## src/rtl/fighter_action_fsm.sv

```systemverilog
// Per-player action sequencer: tracks horizontal position and timed actions
// (jump/kick/punch/guard), emitting registered status and one-cycle event pulses.
module fighter_action_fsm #(
  parameter int unsigned POS_WIDTH    = 4,
  parameter int unsigned POS_MIN      = 0,
  parameter int unsigned POS_MAX      = 15,
  parameter int unsigned POS_INIT     = 0,
  parameter int unsigned JUMP_CYCLES  = 8,
  parameter int unsigned KICK_CYCLES  = 4,
  parameter int unsigned PUNCH_CYCLES = 3,
  parameter int unsigned GUARD_CYCLES = 2
) (
  input  logic                 clk,
  input  logic                 rst,
  input  logic [2:0]           action,
  output logic [POS_WIDTH-1:0] pos,
  output logic [2:0]           state,
  output logic                 busy,
  output logic                 hit,
  output logic                 done
);

  localparam int unsigned MAX_JK  = (JUMP_CYCLES > KICK_CYCLES) ? JUMP_CYCLES : KICK_CYCLES;
  localparam int unsigned MAX_PG  = (PUNCH_CYCLES > GUARD_CYCLES) ? PUNCH_CYCLES : GUARD_CYCLES;
  localparam int unsigned MAX_DUR = (MAX_JK > MAX_PG) ? MAX_JK : MAX_PG;
  // Counter only ever holds DUR-1, so clog2(MAX_DUR) bits suffice.
  localparam int unsigned CNT_W   = (MAX_DUR > 1) ? $clog2(MAX_DUR) : 1;

  localparam logic [2:0] ACT_J  = 3'b001;
  localparam logic [2:0] ACT_K  = 3'b010;
  localparam logic [2:0] ACT_P  = 3'b011;
  localparam logic [2:0] ACT_W  = 3'b100;
  localparam logic [2:0] ACT_MF = 3'b101;
  localparam logic [2:0] ACT_MB = 3'b110;

  typedef enum logic [2:0] {
    ST_IDLE  = 3'b000,
    ST_JUMP  = 3'b001,
    ST_KICK  = 3'b010,
    ST_PUNCH = 3'b011,
    ST_GUARD = 3'b100
  } state_t;

  state_t               cur_state, nxt_state;
  logic [CNT_W-1:0]     cnt, nxt_cnt;
  logic [POS_WIDTH-1:0] nxt_pos;
  logic                 nxt_hit, nxt_done;

  // State, position and pulse registers
  always_ff @(posedge clk or posedge rst) begin
    if (rst) begin
      cur_state <= ST_IDLE;
      cnt       <= '0;
      pos       <= POS_WIDTH'(POS_INIT);
      busy      <= 1'b0;
      hit       <= 1'b0;
      done      <= 1'b0;
    end else begin
      cur_state <= nxt_state;
      cnt       <= nxt_cnt;
      pos       <= nxt_pos;
      busy      <= (nxt_state != ST_IDLE);
      hit       <= nxt_hit;
      done      <= nxt_done;
    end
  end

  // Next-state, counter and position logic
  always_comb begin
    nxt_state = cur_state;
    nxt_cnt   = cnt;
    nxt_pos   = pos;
    nxt_hit   = 1'b0;
    nxt_done  = 1'b0;

    // Movement is allowed on the ground and in the air, including the jump's final cycle
    if (cur_state == ST_IDLE || cur_state == ST_JUMP) begin
      if (action == ACT_MF && pos != POS_WIDTH'(POS_MAX)) begin
        nxt_pos = pos + POS_WIDTH'(1);
      end else if (action == ACT_MB && pos != POS_WIDTH'(POS_MIN)) begin
        nxt_pos = pos - POS_WIDTH'(1);
      end
    end

    case (cur_state)
      ST_IDLE: begin
        case (action)
          ACT_J: begin
            nxt_state = ST_JUMP;
            nxt_cnt   = CNT_W'(JUMP_CYCLES - 1);
          end
          ACT_K: begin
            nxt_state = ST_KICK;
            nxt_cnt   = CNT_W'(KICK_CYCLES - 1);
            nxt_hit   = 1'b1;
          end
          ACT_P: begin
            nxt_state = ST_PUNCH;
            nxt_cnt   = CNT_W'(PUNCH_CYCLES - 1);
            nxt_hit   = 1'b1;
          end
          ACT_W: begin
            nxt_state = ST_GUARD;
            nxt_cnt   = CNT_W'(GUARD_CYCLES - 1);
          end
          default: ;
        endcase
      end
      ST_JUMP, ST_KICK, ST_PUNCH, ST_GUARD: begin
        if (cnt == '0) begin
          nxt_state = ST_IDLE;
          nxt_done  = 1'b1;
        end else begin
          nxt_cnt = cnt - CNT_W'(1);
        end
      end
      default: begin
        nxt_state = ST_IDLE;
        nxt_cnt   = '0;
      end
    endcase
  end

  assign state = cur_state;

endmodule

```

## config.mk

```make
export PLATFORM = asap7
export DESIGN_NAME = fighter_action_fsm
export DESIGN_NICKNAME = d
export VERILOG_FILES = /design/src/rtl/fighter_action_fsm.sv
export SDC_FILE = /design/constraint.sdc
export NUM_CORES = 1
export LEC_CHECK = 0
export BUFFER_PORTS_ARGS = -buffer_cell BUFx4_ASAP7_75t_R
export CAP_MARGIN = 20
export CORE_UTILIZATION = 55
export CORNER = TC
export DETAILED_ROUTE_END_ITERATION = 8
export GPL_ROUTABILITY_DRIVEN = 0
export PLACE_DENSITY = 0.91
export SLEW_MARGIN = 0
export SYNTH_ARGS = -nofsm -noshare
export SYNTH_HDL_FRONTEND = slang
export SYNTH_SLANG_ARGS = --single-unit
export TNS_END_PERCENT = 30
```

## constraint.sdc

```tcl
# times in ps, capacitances in fF
create_clock -name clk -period 299 [get_ports clk]
set_clock_uncertainty 5 [all_clocks]
set_input_delay 29.9 -clock clk [delete_from_list [all_inputs] [get_ports clk]]
set_output_delay 29.9 -clock clk [all_outputs]
set_load 5 [all_outputs]
```

==> metrics.txt, run 1 <==
status=finished clean; Max Cap Viol=0; CTS tree=built; first-pass GRT wire length=356 microns; Max-Slew Margin vs Limit=66.53%; DR vias/cell=5.808; # nets final=121; Crit. End Element=flip-flop; Setup Buffers After CTS=0; Worst-path clk slew=23 ps; via count=848; leading area contributor after synthesis=DFFASRHQNx1; top cells by area, synth=DFFASRHQNx1 43%, INVx1 6.1%, XNOR2x2 5.6%; DR pass1 iterations=2; Max clock buf depth=2; CP arrival=283 ps; WL per Instance=1.432 microns; top post-synthesis cells by count=16 x INVx1, 13 x DFFASRHQNx1, 7 x AND3x1; max-slew violation count=0; largest net degree at the start of global routing=14; Yosys top cell area share=42.78%; number of remaining DRC errors=0; Syn Area/Cell=0.1388 sq um; clock sink count=13; distinct cell type count after synthesis=27; Core Area=19.60 sq um; Detail Route Antenna Nets=0; WL M3=113 microns; cell breakdown of the critical path=OR4x1 > AND2x2 > FAx1 > XNOR2x2 > AND2x4 > XNOR2x1; crit path time final=260.9 ps; H-tree depth=1; initial DRC count=10; worst skew pair latency=42 ps; WP data required=321 ps; Num CTS Buffers=3; initial core utilization=58.78%; grt total ovfl=0; most frequent cell after synthesis=INVx1; layout cell share with drive strength beyond 1=35.09%; final hold violations=0; die width=6.576 microns; Critical Path Slowest Stage Cell=DFFASRHQNx1; gr usage total=6.667%; post-cts sizing count=0; area added between synthesis and finish=28.48%; Placed Area=14.51 sq um; total negative setup slack=0 ps; M4 WL post-DR=19 microns; Hold Crit Class=input pin to asynchronous set/reset pin; cell area after synthesis=11.52 sq um; Buffers on Ports=14; Tightest Pin Transition=107.1 ps; CP Launch Type=flip-flop; Fmax=3833 MHz; total power=0.3403 mW; VDD IR max=9.186 mV; P per Cell Area=22,990 nW/um^2; M2 WL=66 microns; hold buffer count at cts=0; CP peak stage delay=74 ps; Synth Warn #=1; DP HPWL=166.2 microns; flops & latches, synth=13; die height=6.576 microns; design area=14.80 sq um; DIE AREA=43.24 sq um; synthesized instance count=83; post-synthesis async set-or-reset flop share=100.0%; register area share after synthesis=42.78%; total wire length=209 microns; RSZ-0062 raised after global routing=no; I/O pin count=15; WS Path Type=flip-flop to flip-flop; site row count=16; Tcrit/Tclk final=87.26%; final setup fails=0; Synth Flop Type=DFFASRHQNx1; Crit Path Max Fanout=4; vias in the first global route=851; CTS root buf=BUFx2; Antenna Cells=0; P_leak=10.08 nW
[sequential cells by signal (all words and copies together) (netlist names)]
register  count
busy          1
cnt           3
done          1
hit           1
pos           4
state         3
[cell families after synthesis]
| kind of cell | Yosys count | share of synthesized area [%] |
|---|---|---|
| flip-flops | 13 | 42.78 |
| XOR/XNOR | 5 | 7.089 |
| adder cells (fa/ha/maj) | 1 | 1.772 |
| AND/OR/NAND/NOR | 26 | 22.53 |
| AO/OA/AOI/OAI | 17 | 16.96 |
| buffers and inverters | 20 | 8.481 |
| other | 1 | 0.3797 |
[final cells by class]
class / count / area, sq um
tie cells: 13 / 0.5686
well taps: 32 / 0.9331
inverters: 18 / 0.8165
clock buffers: 4 / 0.2916
repair buffers: 17 / 1.691
multi-input cells: 49 / 5.570
fillers: 95 / 4.797
flip-flops and latches: 13 / 4.928
[per-stage QoR]
| stage | worst slack, ps | hold WS [ps] | instances | util, % |
|---|---|---|---|---|
| 2_1_floorplan | 23.05 | 26.53 | 95 | - |
| 3_3_place_gp | 42.62 | 58.81 | 142 | 74.03 |
| 3_5_place_dp | 37.78 | 60.34 | 142 | 74.03 |
| 4_1_cts | 39.32 | 11.07 | 146 | 75.52 |
| 5_1_grt | 33.58 | 9.303 | 146 | 75.52 |
| 6_report | 38.10 | 10.49 | 146 | 75.52 |
[power breakdown]
group	switching (mW)	internal, mW
Combinational	0.110	0.101
Sequential	0.0193	0.0800
Clock	0.0163	0.0136
[placed cells by master, fill, tap and decap left out, drive strengths merged]
master     count
BUF           21
INV           18
DFFASRHQN     13
TIEHI         13
AND3           7
AND2           7
XNOR2          5
OA21           4
AO32           4
OAI21          3
OR3            3
NAND2          2
AO21           2
OAI22          2
NOR2           2
AND4           2
NAND3          1
AO22           1
NOR3           1
OR4            1
AOI21          1
FA             1
[routing by layer]
| layer | share of wire [%] | track usage [%] | up-vias |
|---|---|---|---|
| M2 | 32 | 13.29 | 459 |
| M7 | 0 | 0 | - |
| M1 | - | - | 318 |
| M6 | 0 | 0 | 0 |
| M4 | 9.1 | 1.980 | 15 |
| M5 | 4.8 | 3.245 | 0 |
| M3 | 54 | 14.00 | 56 |
[path summary, 6_finish.rpt]
check,from,slack (ps),depth (start not counted),end
worst max-delay path,pos[3]$_DFFE_PP0P_,38,6,pos[2]$_DFFE_PP0P_
worst min-delay path,rst,10,2,pos[1]$_DFFE_PP0P_
worst max register to register,pos[3]$_DFFE_PP0P_,38,6,pos[2]$_DFFE_PP0P_
worst min register to register,pos[3]$_DFFE_PP0P_,60,1,pos[3]$_DFFE_PP0P_
max in group asynchronous,rst,254,2,state[2]$_DFF_PP0_
min in group clk,action[1],13,2,hit$_DFF_PP0_
[critical path: cells and delay by family (launching register included)]
kind | cells | cell delay, ps
and+or+nand+nor | 3 | 90
xor gates and xnor gates | 2 | 53
DFF | 1 | 74
adders and majority gates | 1 | 23
No activity file was read; power rests on OpenSTA's default activity.
==> run 2: changes to the inputs <==
--- a/config.mk
+++ b/config.mk
@@ -7,11 +7,12 @@
 export LEC_CHECK = 0
 export BUFFER_PORTS_ARGS = -buffer_cell BUFx4_ASAP7_75t_R
 export CAP_MARGIN = 20
-export CORE_UTILIZATION = 55
+export CORE_ASPECT_RATIO = 1.5
+export CORE_UTILIZATION = 40
 export CORNER = TC
 export DETAILED_ROUTE_END_ITERATION = 8
 export GPL_ROUTABILITY_DRIVEN = 0
-export PLACE_DENSITY = 0.91
+export PLACE_DENSITY = 0.74
 export SLEW_MARGIN = 0
 export SYNTH_ARGS = -nofsm -noshare
 export SYNTH_HDL_FRONTEND = slang
==> run 2 against run 1 <==
Via count is 3.1% lower. Routed wire length shrank 4.3%. Utilization fell by 21 points. Largest cell class unchanged. Register-to-register slack worse by 2 ps. Setup slack worse by 2.0 ps. Final cell count increased by 11%. Global-route usage shrank 1.9 points. Combinational power about the same.
==> metrics.txt, run 2 (synthesis results as in run 1) <==
DIE AREA=54.70 sq um; worst skew pair latency=42 ps; via count=822; P per Cell Area=22,190 nW/um^2; number of flip-flops in the largest register=4; total wire length=200 microns; site row count=24; CP arrival=283 ps; M4 WL post-DR=15 microns; WL per Instance=1.235 microns; P_leak=10.08 nW; Max-Slew Margin vs Limit=66.15%; die width=6.381 microns; CP peak stage delay=75 ps; Crit. End Element=flip-flop; max-slew violation count=0; Antenna Cells=0; M2 WL=64 microns; worst hold start=action[1]; vias in the first global route=828; Sw Share=42.61%; Crit Path Max Fanout=4; hold buffer count at cts=0; Hold Crit Class=input pin to flip-flop; Placed Area=14.97 sq um; combinational power share=61.9%; Max clock buf depth=2; critical path's top delay family=simple AND/OR/NAND/NOR gates; CP Buf/Inv Count=0; grt total ovfl=0; Buffers on Ports=14; Pint=0.1944 mW; CTS root buf=BUFx2; VDD IR max=5.416 mV; final hold violations=0; CTS tree=built; Setup crit start=pos[3]$_DFFE_PP0P_; crit path time final=262.9 ps; Worst-path clk slew=25 ps; gr usage total=4.753%; RSZ-0062 raised after global routing=no; clock sink count=13; Critical Path Slowest Stage Cell=DFFASRHQNx1; final setup fails=0; WL M3=117 microns; DP HPWL=165 microns; cell breakdown of the critical path=OR4x1 > AND2x2 > FAx1 > XNOR2x2 > AND2x4 > XNOR2x1; Reg power frac=29.1%; FF-to-FF Start=pos[3]$_DFFE_PP0P_; initial core utilization=41.14%; Fmax=3804 MHz; largest net degree at the start of global routing=14; DR pass1 iterations=2; clock share of power=9.0%; Biggest register=pos; design area=15.27 sq um; die height=8.572 microns; H-tree depth=1; Max Cap Viol=0; Setup Buffers After CTS=0; # nets final=121; post-cts sizing count=0; DR vias/cell=5.074; status=finished clean; area added between synthesis and finish=32.53%; number of remaining DRC errors=0; Tightest Pin Transition=108.3 ps; Num CTS Buffers=3; initial DRC count=9; fill cell count=143; CP Launch Type=flip-flop; total negative setup slack=0 ps; most common cell after layout, fill and taps aside=INVx1; WS Path Type=flip-flop to flip-flop; Core Area=27.99 sq um; Tcrit/Tclk final=87.92%; I/O pin count=15; most frequent cells in the layout=16 x INVx1, 14 x BUFx4, 13 x DFFASRHQNx1, 13 x TIEHIx1, 7 x AND3x1; WP data required=319 ps; layout cell share with drive strength beyond 1=35.09%; Hold Worst Slack=10.36 ps; Detail Route Antenna Nets=0; P_sw=0.1444 mW; first-pass GRT wire length=342 microns; FF-to-FF setup slack=36 ps
[run 2: cell counts in the layout (fill, tap and decap cells not counted)]
Identical to the previous run, type by type.
[run 2: metrics by stage]
stage	cells	power (mW)	utilization (%)	worst slack, ps
6_report	162	0.3388	54.53	36.10
5_1_grt	162	0.3506	54.53	30.25
4_1_cts	162	0.3400	54.53	36.44
3_5_place_dp	158	0.3106	53.49	35.86
3_3_place_gp	158	0.3077	53.49	41.59
2_1_floorplan	95	0.2601	-	23.05
[run 2: cell type report]
cell class                 instances  area (sq um)  area share [%]
tap                               48         1.400           9.169
clock buffer                       4        0.2916           1.910
inverter                          18        0.8165           5.349
sequential                        13         4.928           32.28
multi-input combinational         49         5.570           36.49
tie                               13        0.5686           3.725
timing repair buffer              17         1.691           11.08
[run 2: power by group through the flow]
stage / Clock (mW) / Combinational [mW] / Sequential, mW
after floorplan: 0 / 0.154 / 0.106
after global placement: 0 / 0.207 / 0.100
after detailed placement: 0 / 0.210 / 0.101
after CTS: 0.0303 / 0.211 / 0.0990
after global routing: 0.0319 / 0.218 / 0.100
final: 0.0304 / 0.210 / 0.0987
[run 2: per-layer routing]
| layer | global-route usage [%] | up-vias | share of wire, % |
|---|---|---|---|
| M7 | 0 | - | 0 |
| M6 | 0 | 0 | 0 |
| M5 | 1.123 | 0 | 1.0 |
| M4 | 1.521 | 8 | 7.5 |
| M3 | 11.18 | 43 | 59 |
| M2 | 8.863 | 453 | 32 |
| M1 | - | 318 | - |
[run 2: path summary, 6_finish.rpt]
kind / end / depth (start not counted)
max in group asynchronous: done$_DFF_PP0_ / 2
max: pos[2]$_DFFE_PP0P_ / 6
min reg2reg: pos[3]$_DFFE_PP0P_ / 1
max reg2reg: pos[2]$_DFFE_PP0P_ / 6
min in group asynchronous: pos[2]$_DFFE_PP0P_ / 2
min: hit$_DFF_PP0_ / 2
[run 2: worst reg2reg max path, stage delays in order, from the launching register on]
cell         delay, ps
DFFASRHQNx1         75
OR4x1               46
AND2x2              25
FAx1                23
XNOR2x2             42
AND2x4              19
XNOR2x1             12
==> run 3: changes to the inputs <==
==> constraint.sdc (replaced) <==
# times in ps, capacitances in fF
create_clock -name clk -period 299 [get_ports clk]
set_clock_uncertainty 5 [all_clocks]
set_input_delay 14.95 -clock clk [delete_from_list [all_inputs] [get_ports clk]]
set_output_delay 14.95 -clock clk [all_outputs]
set_load 5 [all_outputs]
==> run 3 against run 2 <==
Final area rose by 0.96%. Critical path depth stayed put. Power is 0.46% lower. Sequential power about the same. Worst hold slack got worse by 2.2 ps. Maximum frequency up 0.43%. Via count is 3.6% lower.
==> metrics.txt, run 3 (synthesis results as in run 1) <==
status=finished clean; Crit. End Element=flip-flop; M4 WL post-DR=9 microns; total wire length=193 microns; DR pass1 iterations=2; RSZ-0062 raised after global routing=no; Detail Route Antenna Nets=0; CP peak stage delay=74 ps; hold buffer count at cts=2; clock share of power=8.8%; DIE AREA=54.70 sq um; fill cell count=148; Max Cap Viol=0; combinational power share=61.9%; cell count along the critical path=6; CTS root buf=BUFx2; Sw Share=42.24%; Crit Path Max Fanout=4; grt total ovfl=0; Reg power frac=29.3%; I/O pin count=15; VDD IR max=6.539 mV; M2 WL=66 microns; Hold Crit Class=input pin to flip-flop; WL M3=111 microns; final hold violations=0; crit path time final=261.8 ps; most frequent cells in the layout=16 x INVx1, 14 x BUFx4, 13 x DFFASRHQNx1, 13 x TIEHIx1, 7 x AND3x1; Buffers on Ports=14; P_leak=10.22 nW; Num CTS Buffers=3; Critical Path Slowest Stage Cell=DFFASRHQNx1; Fmax=3820 MHz; DP HPWL=161.6 microns; number of remaining DRC errors=0; Core Area=27.99 sq um; Pint=0.1948 mW; first-pass GRT wire length=338 microns; die width=6.381 microns; area added between synthesis and finish=33.80%; CP Launch Type=flip-flop; site row count=24; max-slew violation count=0; Setup Buffers After CTS=0; M3 Track Usage GR=10.51%; most common cell after layout, fill and taps aside=INVx1; H-tree depth=1; CP Buf/Inv Count=0; DR vias/cell=4.829; layout cell share with drive strength beyond 1=36.21%; WS Path Type=flip-flop to flip-flop; M4 Resource Use GR=1.597%; GR Util M2=9.205%; CTS tree=built; Reg2Reg Capture Point=pos[2]$_DFFE_PP0P_; FF-to-FF Start=pos[3]$_DFFE_PP0P_; gr usage total=4.830%; critical path's top delay family=simple AND/OR/NAND/NOR gates; worst skew pair latency=41 ps; largest net degree at the start of global routing=14; total power=0.3373 mW; busiest grt layer=M3; Max clock buf depth=2; P_sw=0.1425 mW; Max-Slew Margin vs Limit=65.05%; final setup fails=0; Setup crit start=pos[3]$_DFFE_PP0P_; initial DRC count=21; total negative setup slack=0 ps; clock sink count=13; post-cts sizing count=0; die height=8.572 microns; WP data required=318 ps; cell breakdown of the critical path=OR4x1 > AND2x2 > FAx1 > XNOR2x2 > AND2x4 > XNOR2x1; Tcrit/Tclk final=87.55%; WL per Instance=1.177 microns; Tightest Pin Transition=111.8 ps; number of flip-flops in the largest register=4; Biggest register=pos; Antenna Cells=0; initial core utilization=41.14%; # nets final=123; end of the critical path=pos[2]$_DFFE_PP0P_; vias in the first global route=795; CP arrival=281 ps; FF-to-FF setup slack=37 ps; via count=792; Register-to-Register Path Depth=6; P per Cell Area=21,880 nW/um^2; Worst-path clk slew=23 ps
[run 3: changes by cell type in the layout (fill, tap and decap cells not counted)]
cell   delta
BUFx2     +2
[run 3: final cells by class]
cell class	instances	area, sq um	area share, %
clock buffer	4	0.2916	1.892
inverter	18	0.8165	5.298
multi-input combinational	49	5.570	36.14
sequential	13	4.928	31.98
tap	48	1.400	9.082
tie	13	0.5686	3.690
timing repair buffer	19	1.837	11.92
[run 3: layer usage]
layer  part of all wire, %  vias to the layer above
M7                       0                        -
M2                      34                      432
M3                      58                       29
M4                     4.7                        9
M1                       -                      322
M6                       0                        0
M5                     2.6                        0
[run 3: power by group through the flow]
stage                     logic (mW)  registers, mW  clock network, mW
after floorplan                0.154          0.106                  0
after global placement         0.207          0.100                  0
after detailed placement       0.209          0.101                  0
after CTS                      0.210         0.0994             0.0303
after global routing           0.217          0.101             0.0318
final                          0.209         0.0990             0.0296
[run 3: worst register-to-register path, stage by stage (launching register included)]
cell and delay, ps:
DFFASRHQNx1 74, OR4x1 46, AND2x2 25, FAx1 23, XNOR2x2 42, AND2x4 19
XNOR2x1 11
[run 3: stage by stage]
| stage | std cells | setup slack [ps] | utilization [%] | hold slack, ps | area (sq um) |
|---|---|---|---|---|---|
| 3_5_place_dp | 158 | 36.09 | 53.49 | 44.29 | 14.97 |
| 4_1_cts | 164 | 37.12 | 55.05 | 6.522 | 15.41 |
| 5_1_grt | 164 | 30.89 | 55.05 | 8.306 | 15.41 |
| 6_report | 164 | 37.24 | 55.05 | 8.202 | 15.41 |
| 3_3_place_gp | 158 | 41.63 | 53.49 | 44.46 | 14.97 |
| 2_1_floorplan | 95 | 23.05 | - | 11.58 | 12.04 |
[run 3: how the worst min path moves through the flow]
stage                         start             to  slack [ps]  cells past startpoint
final                     action[2]  hit$_DFF_PP0_           8                      3
after floorplan           action[1]  hit$_DFF_PP0_          12                      1
after CTS                 action[2]  hit$_DFF_PP0_           7                      3
after detailed placement  action[1]  hit$_DFF_PP0_          44                      2
after global placement    action[1]  hit$_DFF_PP0_          44                      2
after global routing      action[2]  hit$_DFF_PP0_           8                      3
